## config.mk

```make
export PLATFORM = asap7
export DESIGN_NAME = uart_tx_ctrl
export DESIGN_NICKNAME = d
export VERILOG_FILES = /design/src/rtl/uart_tx_ctrl.sv
export SDC_FILE = /design/constraint.sdc
export NUM_CORES = 1
export LEC_CHECK = 0
export BUFFER_PORTS_ARGS = -buffer_cell BUFx2_ASAP7_75t_R
export CAP_MARGIN = 20
export CORE_ASPECT_RATIO = 1.4
export CORE_MARGIN = 2.5
export CORE_UTILIZATION = 36
export CORNER = WC
export DETAILED_ROUTE_END_ITERATION = 7
export SYNTH_ARGS = -nofsm -noshare
export SYNTH_HDL_FRONTEND = slang
export SYNTH_SLANG_ARGS = --single-unit
```

## constraint.sdc

```tcl
# times in ps, capacitances in fF
create_clock -name clk -period 300 [get_ports clk]
set_clock_uncertainty 10 [all_clocks]
set_input_delay 45 -clock clk [delete_from_list [all_inputs] [get_ports clk]]
set_output_delay 45 -clock clk [all_outputs]
set_load 2 [all_outputs]
```

## src/rtl/uart_tx_ctrl.sv

```systemverilog
// UART transmit sequencer: latches a byte, computes parity and paces START/DATA/PARITY/STOP on baud_tick.
// Define UART_TX_PARITY_EN to include the PARITY state; otherwise DATA goes straight to STOP.
module uart_tx_ctrl #(
    parameter int DATA_WIDTH = 8,
    parameter bit PARITY_ODD = 1'b0
) (
    input  logic                  clk,
    input  logic                  rst,
    input  logic                  baud_tick,
    input  logic                  tx_start,
    input  logic [DATA_WIDTH-1:0] tx_data,
    output logic [1:0]            select_bit,
    output logic                  data_bit,
    output logic                  parity_bit,
    output logic                  start_bit,
    output logic                  stop_bit,
    output logic                  busy,
    output logic                  tx_done,
    output logic [2:0]            dbg_state
);

    localparam int CNT_W = $clog2(DATA_WIDTH) + 1;
    localparam logic [CNT_W-1:0] LAST_BIT = CNT_W'(DATA_WIDTH - 1);

    localparam logic [1:0] SEL_START  = 2'b00;
    localparam logic [1:0] SEL_DATA   = 2'b01;
    localparam logic [1:0] SEL_PARITY = 2'b10;
    localparam logic [1:0] SEL_STOP   = 2'b11;

    typedef enum logic [2:0] {
        S_IDLE   = 3'd0,
        S_START  = 3'd1,
        S_DATA   = 3'd2,
`ifdef UART_TX_PARITY_EN
        S_PARITY = 3'd3,
`endif
        S_STOP   = 3'd4
    } state_t;

    state_t                r_state;
    logic [DATA_WIDTH-1:0] r_shift;
    logic [CNT_W-1:0]      r_cnt;
    logic                  r_pending;
    logic                  r_busy;
    logic                  r_done;
    logic [1:0]            r_select;

    state_t                w_state_nxt;
    logic [DATA_WIDTH-1:0] w_shift_nxt;
    logic [CNT_W-1:0]      w_cnt_nxt;
    logic                  w_pending_nxt;
    logic                  w_busy_nxt;
    logic                  w_done_nxt;
    logic [1:0]            w_select_nxt;
    logic                  w_accept;

    // busy is high from acceptance until STOP completes, so an accepted request can never collide with a frame.
    assign w_accept = tx_start && !r_busy;

    always_ff @(posedge clk) begin
        if (rst) begin
            r_state   <= S_IDLE;
            r_shift   <= '1;
            r_cnt     <= '0;
            r_pending <= 1'b0;
            r_busy    <= 1'b0;
            r_done    <= 1'b0;
            r_select  <= SEL_STOP;
        end else begin
            r_state   <= w_state_nxt;
            r_shift   <= w_shift_nxt;
            r_cnt     <= w_cnt_nxt;
            r_pending <= w_pending_nxt;
            r_busy    <= w_busy_nxt;
            r_done    <= w_done_nxt;
            r_select  <= w_select_nxt;
        end
    end

    always_comb begin
        w_state_nxt   = r_state;
        w_shift_nxt   = r_shift;
        w_cnt_nxt     = r_cnt;
        w_pending_nxt = r_pending;
        w_busy_nxt    = r_busy;
        w_done_nxt    = 1'b0;

        if (w_accept) begin
            w_shift_nxt   = tx_data;
            w_pending_nxt = 1'b1;
            w_busy_nxt    = 1'b1;
        end

        // pending is registered, so a tick coinciding with tx_start cannot open the frame early.
        case (r_state)
            S_IDLE: begin
                if (r_pending && baud_tick) begin
                    w_state_nxt = S_START;
                end
            end
            S_START: begin
                if (baud_tick) begin
                    w_state_nxt   = S_DATA;
                    w_cnt_nxt     = '0;
                    w_pending_nxt = 1'b0;
                end
            end
            S_DATA: begin
                if (baud_tick) begin
                    w_shift_nxt = {1'b1, r_shift[DATA_WIDTH-1:1]};
                    w_cnt_nxt   = r_cnt + CNT_W'(1);
                    if (r_cnt == LAST_BIT) begin
`ifdef UART_TX_PARITY_EN
                        w_state_nxt = S_PARITY;
`else
                        w_state_nxt = S_STOP;
`endif
                    end
                end
            end
`ifdef UART_TX_PARITY_EN
            S_PARITY: begin
                if (baud_tick) begin
                    w_state_nxt = S_STOP;
                end
            end
`endif
            S_STOP: begin
                if (baud_tick) begin
                    w_state_nxt = S_IDLE;
                    w_busy_nxt  = 1'b0;
                    w_done_nxt  = 1'b1;
                end
            end
            default: begin
                w_state_nxt = S_IDLE;
            end
        endcase
    end

    always_comb begin
        case (w_state_nxt)
            S_START:  w_select_nxt = SEL_START;
            S_DATA:   w_select_nxt = SEL_DATA;
`ifdef UART_TX_PARITY_EN
            S_PARITY: w_select_nxt = SEL_PARITY;
`endif
            default:  w_select_nxt = SEL_STOP;
        endcase
    end

`ifdef UART_TX_PARITY_EN
    logic r_parity;

    always_ff @(posedge clk) begin
        if (rst) begin
            r_parity <= 1'b0;
        end else if (w_accept) begin
            r_parity <= (^tx_data) ^ PARITY_ODD;
        end
    end

    assign parity_bit = r_parity;
`else
    logic [1:0] w_unused_parity;

    assign w_unused_parity = {PARITY_ODD, SEL_PARITY[1]};
    assign parity_bit      = 1'b0;
`endif

    assign select_bit = r_select;
    assign data_bit   = r_shift[0];
    assign start_bit  = 1'b0;
    assign stop_bit   = 1'b1;
    assign busy       = r_busy;
    assign tx_done    = r_done;
    assign dbg_state  = r_state;

endmodule

```

==> run_summary.xml, run 1 <==
<?xml version="1.0" encoding="UTF-8"?>
<metrics>
  <group name="place">
    <metric name="final_weighted_congestion_in_routability_driven_placement" unit="">0.469</metric>
    <metric name="place.port_buffers" unit="">19</metric>
    <metric name="dpl.cell_count" unit="">198</metric>
    <metric name="hpwl" unit="um">225</metric>
    <metric name="place_worst_setup_slack" unit="ps">-3.38</metric>
  </group>
  <group name="floorplan">
    <metric name="fp.coreArea" unit="um^2">39.4</metric>
    <metric name="die_height" unit="um">12.7</metric>
    <metric name="ios" unit="">23</metric>
    <metric name="initial_utilization" unit="%">38.5</metric>
    <metric name="fp_rows" unit="">27</metric>
    <metric name="total_die_area" unit="um^2">133</metric>
    <metric name="die_w" unit="um">10.5</metric>
  </group>
  <group name="cts">
    <metric name="ctsLongestPathBuffers" unit="">2</metric>
    <metric name="worst_skew_pair.late_latency" unit="ps">67</metric>
    <metric name="cts.sinks" unit="">20</metric>
    <metric name="cts_buf_count" unit="">3</metric>
    <metric name="cts-root-buf" unit="">BUFx2</metric>
    <metric name="htreeDepth" unit="">1</metric>
    <metric name="cts_tree" unit="">built</metric>
    <metric name="cts.reportedPaths.clkPinSlew" unit="ps">50</metric>
  </group>
  <group name="critical_path">
    <metric name="rr_startpoint" unit="">dbg_state[0]</metric>
    <metric name="crit_path_max_fanout" unit="">7</metric>
    <metric name="worstRegToRegCells" unit="">5</metric>
    <metric name="setup.worst_path.end_class" unit="">flop</metric>
    <metric name="crit-reg2reg-capture" unit="">r_cnt[3]</metric>
    <metric name="reg2reg_setup_slack" unit="ps">-11</metric>
    <metric name="critPathKind" unit="">reg2reg</metric>
    <metric name="worst-endpoint-arrival" unit="ps">368</metric>
    <metric name="start_kind" unit="">flop</metric>
    <metric name="required" unit="ps">357</metric>
  </group>
  <group name="detailed_routing">
    <metric name="drt_iter0_drc" unit="">17</metric>
    <metric name="drt_wl_total" unit="um">298</metric>
    <metric name="wl_per_cell" unit="um">1.42</metric>
    <metric name="routed-via-count" unit="">1102</metric>
    <metric name="via_per_instance_ratio" unit="">5.25</metric>
    <metric name="antenna_left" unit="">0</metric>
    <metric name="drt_pass1_iterations" unit="">2</metric>
    <metric name="drc" unit="">0</metric>
  </group>
  <group name="yosys">
    <metric name="syn-instance-count" unit="">127</metric>
    <metric name="yosys_warnings" unit="">1</metric>
    <metric name="yosys.cell_types.count" unit="">26</metric>
    <metric name="ys_ff_latch" unit="">20</metric>
    <metric name="yosys.area.top_type" unit="">DFFHQNx1</metric>
    <metric name="yosysTopAreaCellShare" unit="%">38.5</metric>
    <metric name="asyncSetResetFlopFracSynth" unit="%">0</metric>
    <metric name="synth.avg_cell_area" unit="um^2">0.119</metric>
    <metric name="synth_top_cells_by_area" unit="">DFFHQNx1 38%, NAND2x1 10%, AO21x1 9.8%</metric>
    <metric name="syn_area" unit="um^2">15.2</metric>
    <metric name="ys_seq_area_share" unit="%">38.5</metric>
    <metric name="dominantRegCellSynth" unit="">DFFHQNx1</metric>
  </group>
  <group name="sta">
    <metric name="post-route-min-period" unit="ps">311</metric>
    <metric name="setup-tns-final" unit="ps">-55.8</metric>
    <metric name="timing.fmax" unit="MHz">3210</metric>
    <metric name="hold-worst-slack" unit="ps">10.7</metric>
    <metric name="timing_max_transition_violations_final" unit="">0</metric>
    <metric name="max_slew.worst_pin.slew" unit="ps">70.6</metric>
    <metric name="timing.final.hold_violations" unit="">0</metric>
    <metric name="unrepaired_setup_endpoints_after_global_routing" unit="">true</metric>
    <metric name="max-slew-margin-rel" unit="%">77.9</metric>
    <metric name="final.setup.worst_slack" unit="ps">-11.4</metric>
    <metric name="final_min_period_over_clock_period" unit="%">104</metric>
    <metric name="timing.final.setup_violations" unit="">10</metric>
  </group>
  <group name="pwr">
    <metric name="power.leakage" unit="uW">0.268</metric>
    <metric name="power_density" unit="mW/mm^2">5880</metric>
    <metric name="power.switching" unit="uW">29.7</metric>
    <metric name="seqPwrFrac" unit="%">58.3</metric>
    <metric name="clock_power_share" unit="%">22.5</metric>
    <metric name="combPwrFrac" unit="%">19.2</metric>
    <metric name="irDropWorstVdd" unit="uV">2370</metric>
    <metric name="power.internal" unit="uW">84.9</metric>
    <metric name="power_switching_share" unit="%">25.9</metric>
  </group>
  <group name="global_route">
    <metric name="grt_max_degree" unit="">18</metric>
    <metric name="grt_first_pass_wirelength" unit="um">472</metric>
    <metric name="number_of_global_route_vias_before_repair" unit="">1028</metric>
    <metric name="grt_util_all_layers" unit="%">2.69</metric>
    <metric name="leftover_overflow_at_the_end_of_global_routing" unit="">0</metric>
  </group>
  <group name="job">
    <metric name="maxCapViolations" unit="">0</metric>
  </group>
  <group name="run_status">
    <metric name="failed_checks" unit="">negative setup slack</metric>
    <metric name="status" unit="">finished, violations left</metric>
  </group>
  <group name="hold_path">
    <metric name="worst_case_hold_path_end_point" unit="">select_bit[1]</metric>
    <metric name="hold_path.class" unit="">in2reg</metric>
    <metric name="min_delay_path_depth" unit="">2</metric>
    <metric name="worstHoldStart" unit="">rst</metric>
  </group>
  <group name="final_layout">
    <metric name="finalNetCount" unit="">170</metric>
    <metric name="fillCellCount" unit="">215</metric>
    <metric name="area_overhead_vs_synth" unit="%">28.8</metric>
    <metric name="finish.cell_count_without_fillers" unit="">210</metric>
    <metric name="commonest_non_fill_non_tap_cell_in_the_layout" unit="">BUFx2</metric>
    <metric name="post_route_cells_drive_above_1_share" unit="%">40.4</metric>
    <metric name="layout.cells.most_common_list" unit="">24 x BUFx2, 20 x DFFHQNx1, 17 x AO21x1, 16 x NAND2x1, 12 x INVx1</metric>
    <metric name="antenna_cells" unit="">0</metric>
  </group>
</metrics>
## worst max-delay path, stage by stage, from the launching register on
cell and delay [ps]:
DFFHQNx1 91, BUFx6f 38, BUFx6f 30, OR3x1 55, AO21x1 38, OA211x2 47
## stage by stage
stage,total power [uW],utilization (%),cell area (um^2)
3_3_place_gp,88.8,45.2,17.8
4_1_cts,114,47.7,18.8
2_1_floorplan,84.7,-,15.4
3_5_place_dp,88.8,45.2,17.8
6_report,115,49.6,19.5
5_1_grt,119,49.6,19.5
## layer usage
metal | share of wire, % | GRT usage, % | wire [um] | vias up
M1 | - | - | - | 467
M2 | 34 | 4.85 | 101 | 555
M3 | 48 | 5.24 | 143 | 64
M4 | 12 | 1.93 | 37 | 16
M5 | 5.0 | 1.16 | 15 | 0
M6 | 0 | 0 | 0 | 0
M7 | 0 | 0 | 0 | -
## state kept, by name, summed over array words and instances, names as in the netlist
| name | count |
|---|---|
| r_shift | 8 |
| r_cnt | 4 |
| dbg_state | 3 |
| select_bit | 2 |
| busy | 1 |
| r_pending | 1 |
| tx_done | 1 |
## kinds of logic (layout without fill, tap and decap cells)
logic type	after synthesis	count (layout)	share of synthesized area, %
AOI/OAI and AO/OA	29	29	19.0
DFF	20	20	38.5
other	2	3	0.577
buffers and inverters	28	55	13.0
and+or+nand+nor	48	49	28.9
## cell type report
class | instances | area [um^2] | area share [%]
tie | 3 | 0.131 | 0.672
inverter | 16 | 0.816 | 4.18
timing repair buffer | 36 | 3.37 | 17.2
tap | 54 | 1.57 | 8.06
clock buffer | 3 | 0.219 | 1.12
sequential | 20 | 5.83 | 29.9
multi-input combinational | 78 | 7.60 | 38.9
## power by group through the flow
stage               sequential, uW  clock [uW]  combinational (uW)
finish                        67.0        25.9                22.1
global route                  67.2        28.5                23.2
CTS                           66.9        26.3                21.0
detailed placement            69.6           0                19.3
global placement              69.6           0                19.2
floorplan                     69.4           0                15.3
## cells in the mapped netlist (3+ instances only)
| cell type | instances |
|---|---|
| BUFx3 | 3 |
| BUFx2 | 5 |
| AND3x1 | 4 |
| OR3x1 | 8 |
| AND4x1 | 3 |
| AO21x1 | 17 |
| NAND2x1 | 18 |
| OR2x2 | 9 |
| INVx1 | 13 |
| DFFHQNx1 | 20 |
| OA21x2 | 4 |
| BUFx6f | 3 |
## worst max path at each step
stage	startpoint	to	slack, ps	cells after the start
6_report	dbg_state[0]	r_cnt[3]	-11	5
5_1_grt	dbg_state[0]	r_cnt[3]	-18	5
2_1_floorplan	dbg_state[2]	r_cnt[1]	-16	5
4_1_cts	dbg_state[0]	dbg_state[0]	-11	6
3_3_place_gp	dbg_state[2]	r_shift[2]	-1	4
3_5_place_dp	dbg_state[2]	r_shift[3]	-3	4
## repair_timing
item / in CTS / in global routing
setup buffers: 4 / 3
setup endpoints to repair: 15 / 16
hold endpoints to repair: 3 / 0
pin swaps: 11 / 11
gates cloned: 0 / 1
resized for setup: 14 / 8
hold buffers: 1 / 0
Note: power is estimated with default switching activity, not from simulation.
==> run 2, diff against run 1 <==
--- a/config.mk
+++ b/config.mk
@@ -11,6 +11,7 @@
 export CORE_MARGIN = 2.5
 export CORE_UTILIZATION = 36
 export CORNER = WC
+export CTS_CLUSTER_SIZE = 28
 export DETAILED_ROUTE_END_ITERATION = 7
 export SYNTH_ARGS = -nofsm -noshare
 export SYNTH_HDL_FRONTEND = slang
==> constraint.sdc (replaced) <==
# times in ps, capacitances in fF
create_clock -name clk -period 300 [get_ports clk]
set_clock_uncertainty 10 [all_clocks]
set_input_delay 30 -clock clk [delete_from_list [all_inputs] [get_ports clk]]
set_output_delay 30 -clock clk [all_outputs]
set_load 2 [all_outputs]
==> run 2 against run 1 <==
Compared with the run above: the flow still finishes with violations (negative setup slack); clock power about the same; via count increased by 3.5%; sequential share of layout area up 0.16 points; combinational power barely moved; maximum frequency rose by 1.5%; utilization down 0.26 points; critical path type unchanged; critical endpoint is now dbg_state[2]; largest power group unchanged.
==> run_summary.xml, run 2 (synthesis results as in run 1) <==
<?xml version="1.0" encoding="UTF-8"?>
<metrics>
  <group name="detailed_routing">
    <metric name="drt_pass1_iterations" unit="">2</metric>
    <metric name="drt_wl_total" unit="um">302</metric>
    <metric name="routed-via-count" unit="">1141</metric>
    <metric name="drc" unit="">0</metric>
    <metric name="wl_per_cell" unit="um">1.43</metric>
    <metric name="drt_iter0_drc" unit="">18</metric>
    <metric name="routedLengthm2" unit="um">104</metric>
    <metric name="antenna_left" unit="">0</metric>
    <metric name="detailroute.wirelength.m3" unit="um">147</metric>
    <metric name="m4RoutedLength" unit="um">35</metric>
    <metric name="via_per_instance_ratio" unit="">5.41</metric>
  </group>
  <group name="critical_path">
    <metric name="start_kind" unit="">flop</metric>
    <metric name="worst_path_max_delay_cell" unit="">DFFHQNx1</metric>
    <metric name="reg2reg_setup_slack" unit="ps">-7</metric>
    <metric name="crit_path_max_fanout" unit="">7</metric>
    <metric name="worst-endpoint-arrival" unit="ps">343</metric>
    <metric name="setup.worst_path.end_class" unit="">flop</metric>
    <metric name="worstRegToRegCells" unit="">5</metric>
    <metric name="cpPeakStageDelay" unit="ps">90</metric>
    <metric name="path_cells" unit="">BUFx6f, INVx5, OR3x2, OR3x1, AOI21x1</metric>
    <metric name="rr_startpoint" unit="">dbg_state[0]</metric>
    <metric name="required" unit="ps">336</metric>
    <metric name="critPathKind" unit="">reg2reg</metric>
    <metric name="crit-reg2reg-capture" unit="">dbg_state[2]</metric>
  </group>
  <group name="hold_path">
    <metric name="worstHoldStart" unit="">rst</metric>
    <metric name="min_delay_path_depth" unit="">3</metric>
    <metric name="worst_case_hold_path_end_point" unit="">dbg_state[2]</metric>
    <metric name="hold_path.class" unit="">in2reg</metric>
  </group>
  <group name="cts">
    <metric name="worst_skew_pair.late_latency" unit="ps">67</metric>
    <metric name="cts_buf_count" unit="">3</metric>
    <metric name="cts_tree" unit="">built</metric>
    <metric name="cts.reportedPaths.clkPinSlew" unit="ps">51</metric>
    <metric name="cts-root-buf" unit="">BUFx2</metric>
    <metric name="htreeDepth" unit="">1</metric>
    <metric name="ctsLongestPathBuffers" unit="">2</metric>
    <metric name="cts.sinks" unit="">20</metric>
  </group>
  <group name="floorplan">
    <metric name="initial_utilization" unit="%">38.5</metric>
    <metric name="die_height" unit="um">12.7</metric>
    <metric name="ios" unit="">23</metric>
    <metric name="fp_rows" unit="">27</metric>
    <metric name="total_die_area" unit="um^2">133</metric>
    <metric name="die_w" unit="um">10.5</metric>
    <metric name="fp.coreArea" unit="um^2">39.4</metric>
  </group>
  <group name="place">
    <metric name="place_worst_setup_slack" unit="ps">-3.38</metric>
    <metric name="placement.cell_area" unit="um^2">17.8</metric>
    <metric name="place.port_buffers" unit="">19</metric>
    <metric name="hpwl" unit="um">225</metric>
    <metric name="final_weighted_congestion_in_routability_driven_placement" unit="">0.469</metric>
  </group>
  <group name="final_layout">
    <metric name="area_overhead_vs_synth" unit="%">28.2</metric>
    <metric name="final_util" unit="%">49.4</metric>
    <metric name="finish.instance_area" unit="um^2">19.4</metric>
    <metric name="fillCellCount" unit="">215</metric>
    <metric name="multiInputGateArea" unit="um^2">7.55</metric>
    <metric name="commonest_non_fill_non_tap_cell_in_the_layout" unit="">BUFx2</metric>
    <metric name="largest_reg_flops" unit="">8</metric>
    <metric name="largest-register" unit="">r_shift</metric>
    <metric name="sequential_cell_area" unit="um^2">5.83</metric>
    <metric name="layout.cells.most_common_list" unit="">29 x BUFx2, 20 x DFFHQNx1, 18 x NAND2x1, 17 x AO21x1, 12 x INVx1</metric>
    <metric name="antenna_cells" unit="">0</metric>
    <metric name="finalNetCount" unit="">171</metric>
    <metric name="post_route_cells_drive_above_1_share" unit="%">40.1</metric>
  </group>
  <group name="run_status">
    <metric name="failed_checks" unit="">negative setup slack</metric>
    <metric name="status" unit="">finished, violations left</metric>
  </group>
  <group name="pwr">
    <metric name="power_density" unit="mW/mm^2">5900</metric>
    <metric name="irDropWorstVdd" unit="uV">2330</metric>
    <metric name="power" unit="uW">115</metric>
    <metric name="power.leakage" unit="uW">0.261</metric>
  </group>
  <group name="job">
    <metric name="maxCapViolations" unit="">0</metric>
  </group>
  <group name="global_route">
    <metric name="number_of_global_route_vias_before_repair" unit="">1023</metric>
    <metric name="grt_first_pass_wirelength" unit="um">469</metric>
    <metric name="grt_max_degree" unit="">18</metric>
    <metric name="leftover_overflow_at_the_end_of_global_routing" unit="">0</metric>
    <metric name="grt_util_all_layers" unit="%">2.67</metric>
  </group>
  <group name="sta">
    <metric name="timing.fmax" unit="MHz">3260</metric>
    <metric name="max_slew.worst_pin.slew" unit="ps">59.0</metric>
    <metric name="timing.final.setup_violations" unit="">3</metric>
    <metric name="final.setup.worst_slack" unit="ps">-6.74</metric>
    <metric name="timing_max_transition_violations_final" unit="">0</metric>
    <metric name="unrepaired_setup_endpoints_after_global_routing" unit="">true</metric>
    <metric name="setup-tns-final" unit="ps">-11.4</metric>
    <metric name="max-slew-margin-rel" unit="%">81.6</metric>
    <metric name="final_min_period_over_clock_period" unit="%">102</metric>
    <metric name="post-route-min-period" unit="ps">307</metric>
    <metric name="timing.final.hold_violations" unit="">0</metric>
  </group>
</metrics>
-- run 2: timing repair --
item	CTS	global route
cloned	0	1
setup buffers	4	3
endpoints found under the hold margin	4	0
hold buffers	2	0
gates resized for setup	11	3
setup endpoints to repair	15	17
pin swaps	12	7
-- run 2: where the power goes --
group | switching (uW) | internal, uW | total [uW]
combinational | 10.1 | 11.6 | 21.9
clock | 17.8 | 8.12 | 26.0
sequential | 1.74 | 65.1 | 66.9
total | 29.6 | 84.8 | 115
-- run 2: stage by stage --
step           instances  hold WS, ps
2_1_floorplan        128         28.8
3_3_place_gp         198         62.4
6_report             211         1.97
4_1_cts              207         2.08
5_1_grt              211         1.08
3_5_place_dp         198         61.5
-- run 2: final cells by class --
class	count	share of cell area [%]
Multi-Input combinational cell	78	38.9
Tap cell	54	8.10
Inverter	16	4.13
Timing Repair Buffer	37	17.1
Tie cell	3	0.675
Clock buffer	3	1.13
Sequential cell	20	30.0
-- run 2: how the worst max path moves through the flow --
stage,start,to,slack [ps],depth (start not counted)
2_1_floorplan,dbg_state[2],r_cnt[1],-16,5
3_3_place_gp,dbg_state[2],r_shift[2],-1,4
3_5_place_dp,dbg_state[2],r_shift[3],-3,4
4_1_cts,dbg_state[0],r_shift[3],-8,5
5_1_grt,dbg_state[0],dbg_state[2],-12,5
6_report,dbg_state[0],dbg_state[2],-7,5
-- run 2: per-layer routing --
metal	GRT usage, %	share of wire (%)	vias up
M7	0	0	-
M6	0	0	0
M5	1.16	5.0	0
M4	1.81	12	16
M3	5.10	49	63
M2	5.04	34	593
M1	-	-	469
-- run 2: critical path: cells and delay by family, from the launching register on --
kind	cells	cell delay, ps
AND/OR/NAND/NOR	2	117
flip-flops	1	90
buffers and inverters	2	49
AO/OA/AOI/OAI	1	18
==> run 3, diff against run 2 <==
--- a/config.mk
+++ b/config.mk
@@ -11,6 +11,7 @@
 export CORE_MARGIN = 2.5
 export CORE_UTILIZATION = 36
 export CORNER = WC
+export CTS_BUF_LIST = BUFx8_ASAP7_75t_R
 export CTS_CLUSTER_SIZE = 28
 export DETAILED_ROUTE_END_ITERATION = 7
 export SYNTH_ARGS = -nofsm -noshare
==> run 3 against run 2 <==
Compared with the run above: the flow now finishes without violations; worst hold slack improved by 8.4 ps; sequential share of layout area increased by 0.57 points; die area unchanged; critical path depth unchanged; maximum frequency increased by 3.0%; worst setup slack improved by 8.9 ps; non-clock buffer count decreased by 2; via count decreased by 2.5%; flip-flop and latch count unchanged; combinational power decreased by 5%; wire length decreased by 1.3%; power increased by 16%; critical endpoint is now r_cnt[1].
==> run_summary.xml, run 3 (synthesis results as in run 1) <==
<?xml version="1.0" encoding="UTF-8"?>
<metrics>
  <group name="critical_path">
    <metric name="crit_path_max_fanout" unit="">6</metric>
    <metric name="critical_path_buf_inv_count" unit="">2</metric>
    <metric name="critPathKind" unit="">reg2reg</metric>
    <metric name="path_cells" unit="">INVx2, BUFx2, AND4x1, AO21x1, AO32x1</metric>
    <metric name="start_kind" unit="">flop</metric>
    <metric name="required" unit="ps">334</metric>
    <metric name="worst-endpoint-arrival" unit="ps">332</metric>
    <metric name="worst_path_max_delay_cell" unit="">DFFHQNx1</metric>
    <metric name="setup.worst_path.end_class" unit="">flop</metric>
    <metric name="cpPeakStageDelay" unit="ps">88</metric>
    <metric name="critical_path.top_delay_family" unit="">flip-flops</metric>
  </group>
  <group name="pwr">
    <metric name="power_density" unit="mW/mm^2">7000</metric>
    <metric name="power" unit="uW">134</metric>
    <metric name="power.leakage" unit="uW">0.243</metric>
    <metric name="irDropWorstVdd" unit="uV">3070</metric>
  </group>
  <group name="detailed_routing">
    <metric name="drc" unit="">0</metric>
    <metric name="routed-via-count" unit="">1113</metric>
    <metric name="via_per_instance_ratio" unit="">5.33</metric>
    <metric name="drt_wl_total" unit="um">298</metric>
    <metric name="detailroute.wirelength.m3" unit="um">141</metric>
    <metric name="routedLengthm2" unit="um">103</metric>
    <metric name="wl_per_cell" unit="um">1.43</metric>
    <metric name="drt_pass1_iterations" unit="">2</metric>
    <metric name="drt_iter0_drc" unit="">17</metric>
    <metric name="m4RoutedLength" unit="um">37</metric>
    <metric name="antenna_left" unit="">0</metric>
  </group>
  <group name="sta">
    <metric name="max-slew-margin-rel" unit="%">77.5</metric>
    <metric name="max_slew.worst_pin.slew" unit="ps">72.0</metric>
    <metric name="timing.final.hold_violations" unit="">0</metric>
    <metric name="setup-tns-final" unit="ps">0</metric>
    <metric name="unrepaired_setup_endpoints_after_global_routing" unit="">true</metric>
    <metric name="timing.fmax" unit="MHz">3360</metric>
    <metric name="final_min_period_over_clock_period" unit="%">99.3</metric>
    <metric name="timing.final.setup_violations" unit="">0</metric>
    <metric name="post-route-min-period" unit="ps">298</metric>
    <metric name="timing_max_transition_violations_final" unit="">0</metric>
  </group>
  <group name="final_layout">
    <metric name="finish.instance_area" unit="um^2">19.1</metric>
    <metric name="finalNetCount" unit="">169</metric>
    <metric name="antenna_cells" unit="">0</metric>
    <metric name="post_route_cells_drive_above_1_share" unit="%">38.7</metric>
    <metric name="layout.cells.most_common_list" unit="">28 x BUFx2, 20 x DFFHQNx1, 18 x NAND2x1, 17 x AO21x1, 13 x INVx1</metric>
    <metric name="finish.cell_count_without_fillers" unit="">209</metric>
    <metric name="largest_reg_flops" unit="">8</metric>
    <metric name="area_overhead_vs_synth" unit="%">25.8</metric>
    <metric name="largest-register" unit="">r_shift</metric>
    <metric name="commonest_non_fill_non_tap_cell_in_the_layout" unit="">BUFx2</metric>
  </group>
  <group name="place">
    <metric name="dpl.cell_count" unit="">198</metric>
    <metric name="final_weighted_congestion_in_routability_driven_placement" unit="">0.469</metric>
    <metric name="placement.cell_area" unit="um^2">17.8</metric>
    <metric name="hpwl" unit="um">225</metric>
    <metric name="place.port_buffers" unit="">19</metric>
  </group>
  <group name="floorplan">
    <metric name="fp.coreArea" unit="um^2">39.4</metric>
    <metric name="ios" unit="">23</metric>
    <metric name="die_w" unit="um">10.5</metric>
    <metric name="die_height" unit="um">12.7</metric>
    <metric name="total_die_area" unit="um^2">133</metric>
    <metric name="fp_rows" unit="">27</metric>
    <metric name="initial_utilization" unit="%">38.5</metric>
  </group>
  <group name="cts">
    <metric name="cts_buf_count" unit="">3</metric>
    <metric name="cts-root-buf" unit="">BUFx8</metric>
    <metric name="cts.reportedPaths.clkPinSlew" unit="ps">22</metric>
    <metric name="worst_skew_pair.late_latency" unit="ps">63</metric>
    <metric name="cts_tree" unit="">built</metric>
    <metric name="htreeDepth" unit="">1</metric>
    <metric name="ctsLongestPathBuffers" unit="">2</metric>
    <metric name="cts.sinks" unit="">20</metric>
  </group>
  <group name="hold_path">
    <metric name="hold_path.class" unit="">in2reg</metric>
  </group>
  <group name="global_route">
    <metric name="number_of_global_route_vias_before_repair" unit="">1001</metric>
    <metric name="grt_util_all_layers" unit="%">2.63</metric>
    <metric name="grt_max_degree" unit="">18</metric>
    <metric name="grt_first_pass_wirelength" unit="um">460</metric>
    <metric name="leftover_overflow_at_the_end_of_global_routing" unit="">0</metric>
  </group>
  <group name="run_status">
    <metric name="status" unit="">finished, final reports clean</metric>
  </group>
  <group name="job">
    <metric name="maxCapViolations" unit="">0</metric>
  </group>
</metrics>
==> run 3: changes by cell type in the layout (fill, tap and decap cells not counted), sizes merged <==
cell  before  now
BUF       40   38
==> run 3: worst register-to-register path: stages, from the launching register on <==
cell	delay, ps
DFFHQNx1	88
INVx2	32
BUFx2	39
AND4x1	48
AO21x1	28
AO32x1	35
==> run 3: path summary, 6_finish.rpt <==
kind | start | end | slack [ps] | cells past startpoint
worst max-delay path | dbg_state[1] | r_cnt[1] | 2 | 5
worst min-delay path | tx_start | busy | 10 | 2
worst max register to register | dbg_state[1] | r_cnt[1] | 2 | 5
worst min register to register | r_pending | r_pending | 76 | 1
==> run 3: report_power, final <==
group | switching, uW | leakage (uW) | internal (uW)
clock network | 18.6 | 0.00990 | 26.6
logic | 9.78 | 0.174 | 10.7
registers | 1.76 | 0.0595 | 65.8
==> run 3: metrics by stage <==
stage | hold WS [ps] | worst slack [ps] | util, %
floorplan | 28.8 | -16.0 | -
global placement | 62.4 | -1.47 | 45.2
detailed placement | 61.5 | -3.38 | 45.2
CTS | 9.63 | 0.473 | 47.1
global route | 9.55 | -7.15 | 48.4
finish | 10.4 | 2.19 | 48.4
==> run 3: metal layers <==
metal / part of all wire (%) / GRT usage, %
M7: 0 / 0
M6: 0 / 0
M2: 35 / 4.93
M5: 5.0 / 1.16
M3: 47 / 4.95
M4: 12 / 1.90
==> run 3: cell type report <==
class                           count  area, um^2
Sequential cell                    20        5.83
Multi-Input combinational cell     78        7.39
Timing Repair Buffer               35        2.83
Tie cell                            3       0.131
Fill cell                         206        20.3
Inverter                           16       0.787
Clock buffer                        3       0.525
Tap cell                           54        1.57
==> run 3: timing repair <==
item	CTS	global route
resized for setup	0	5
cloned	0	1
pin swaps	1	3
endpoints found under the hold margin	3	0
hold buffers	1	0
setup buffers	2	4
endpoints found under the setup margin	3	15
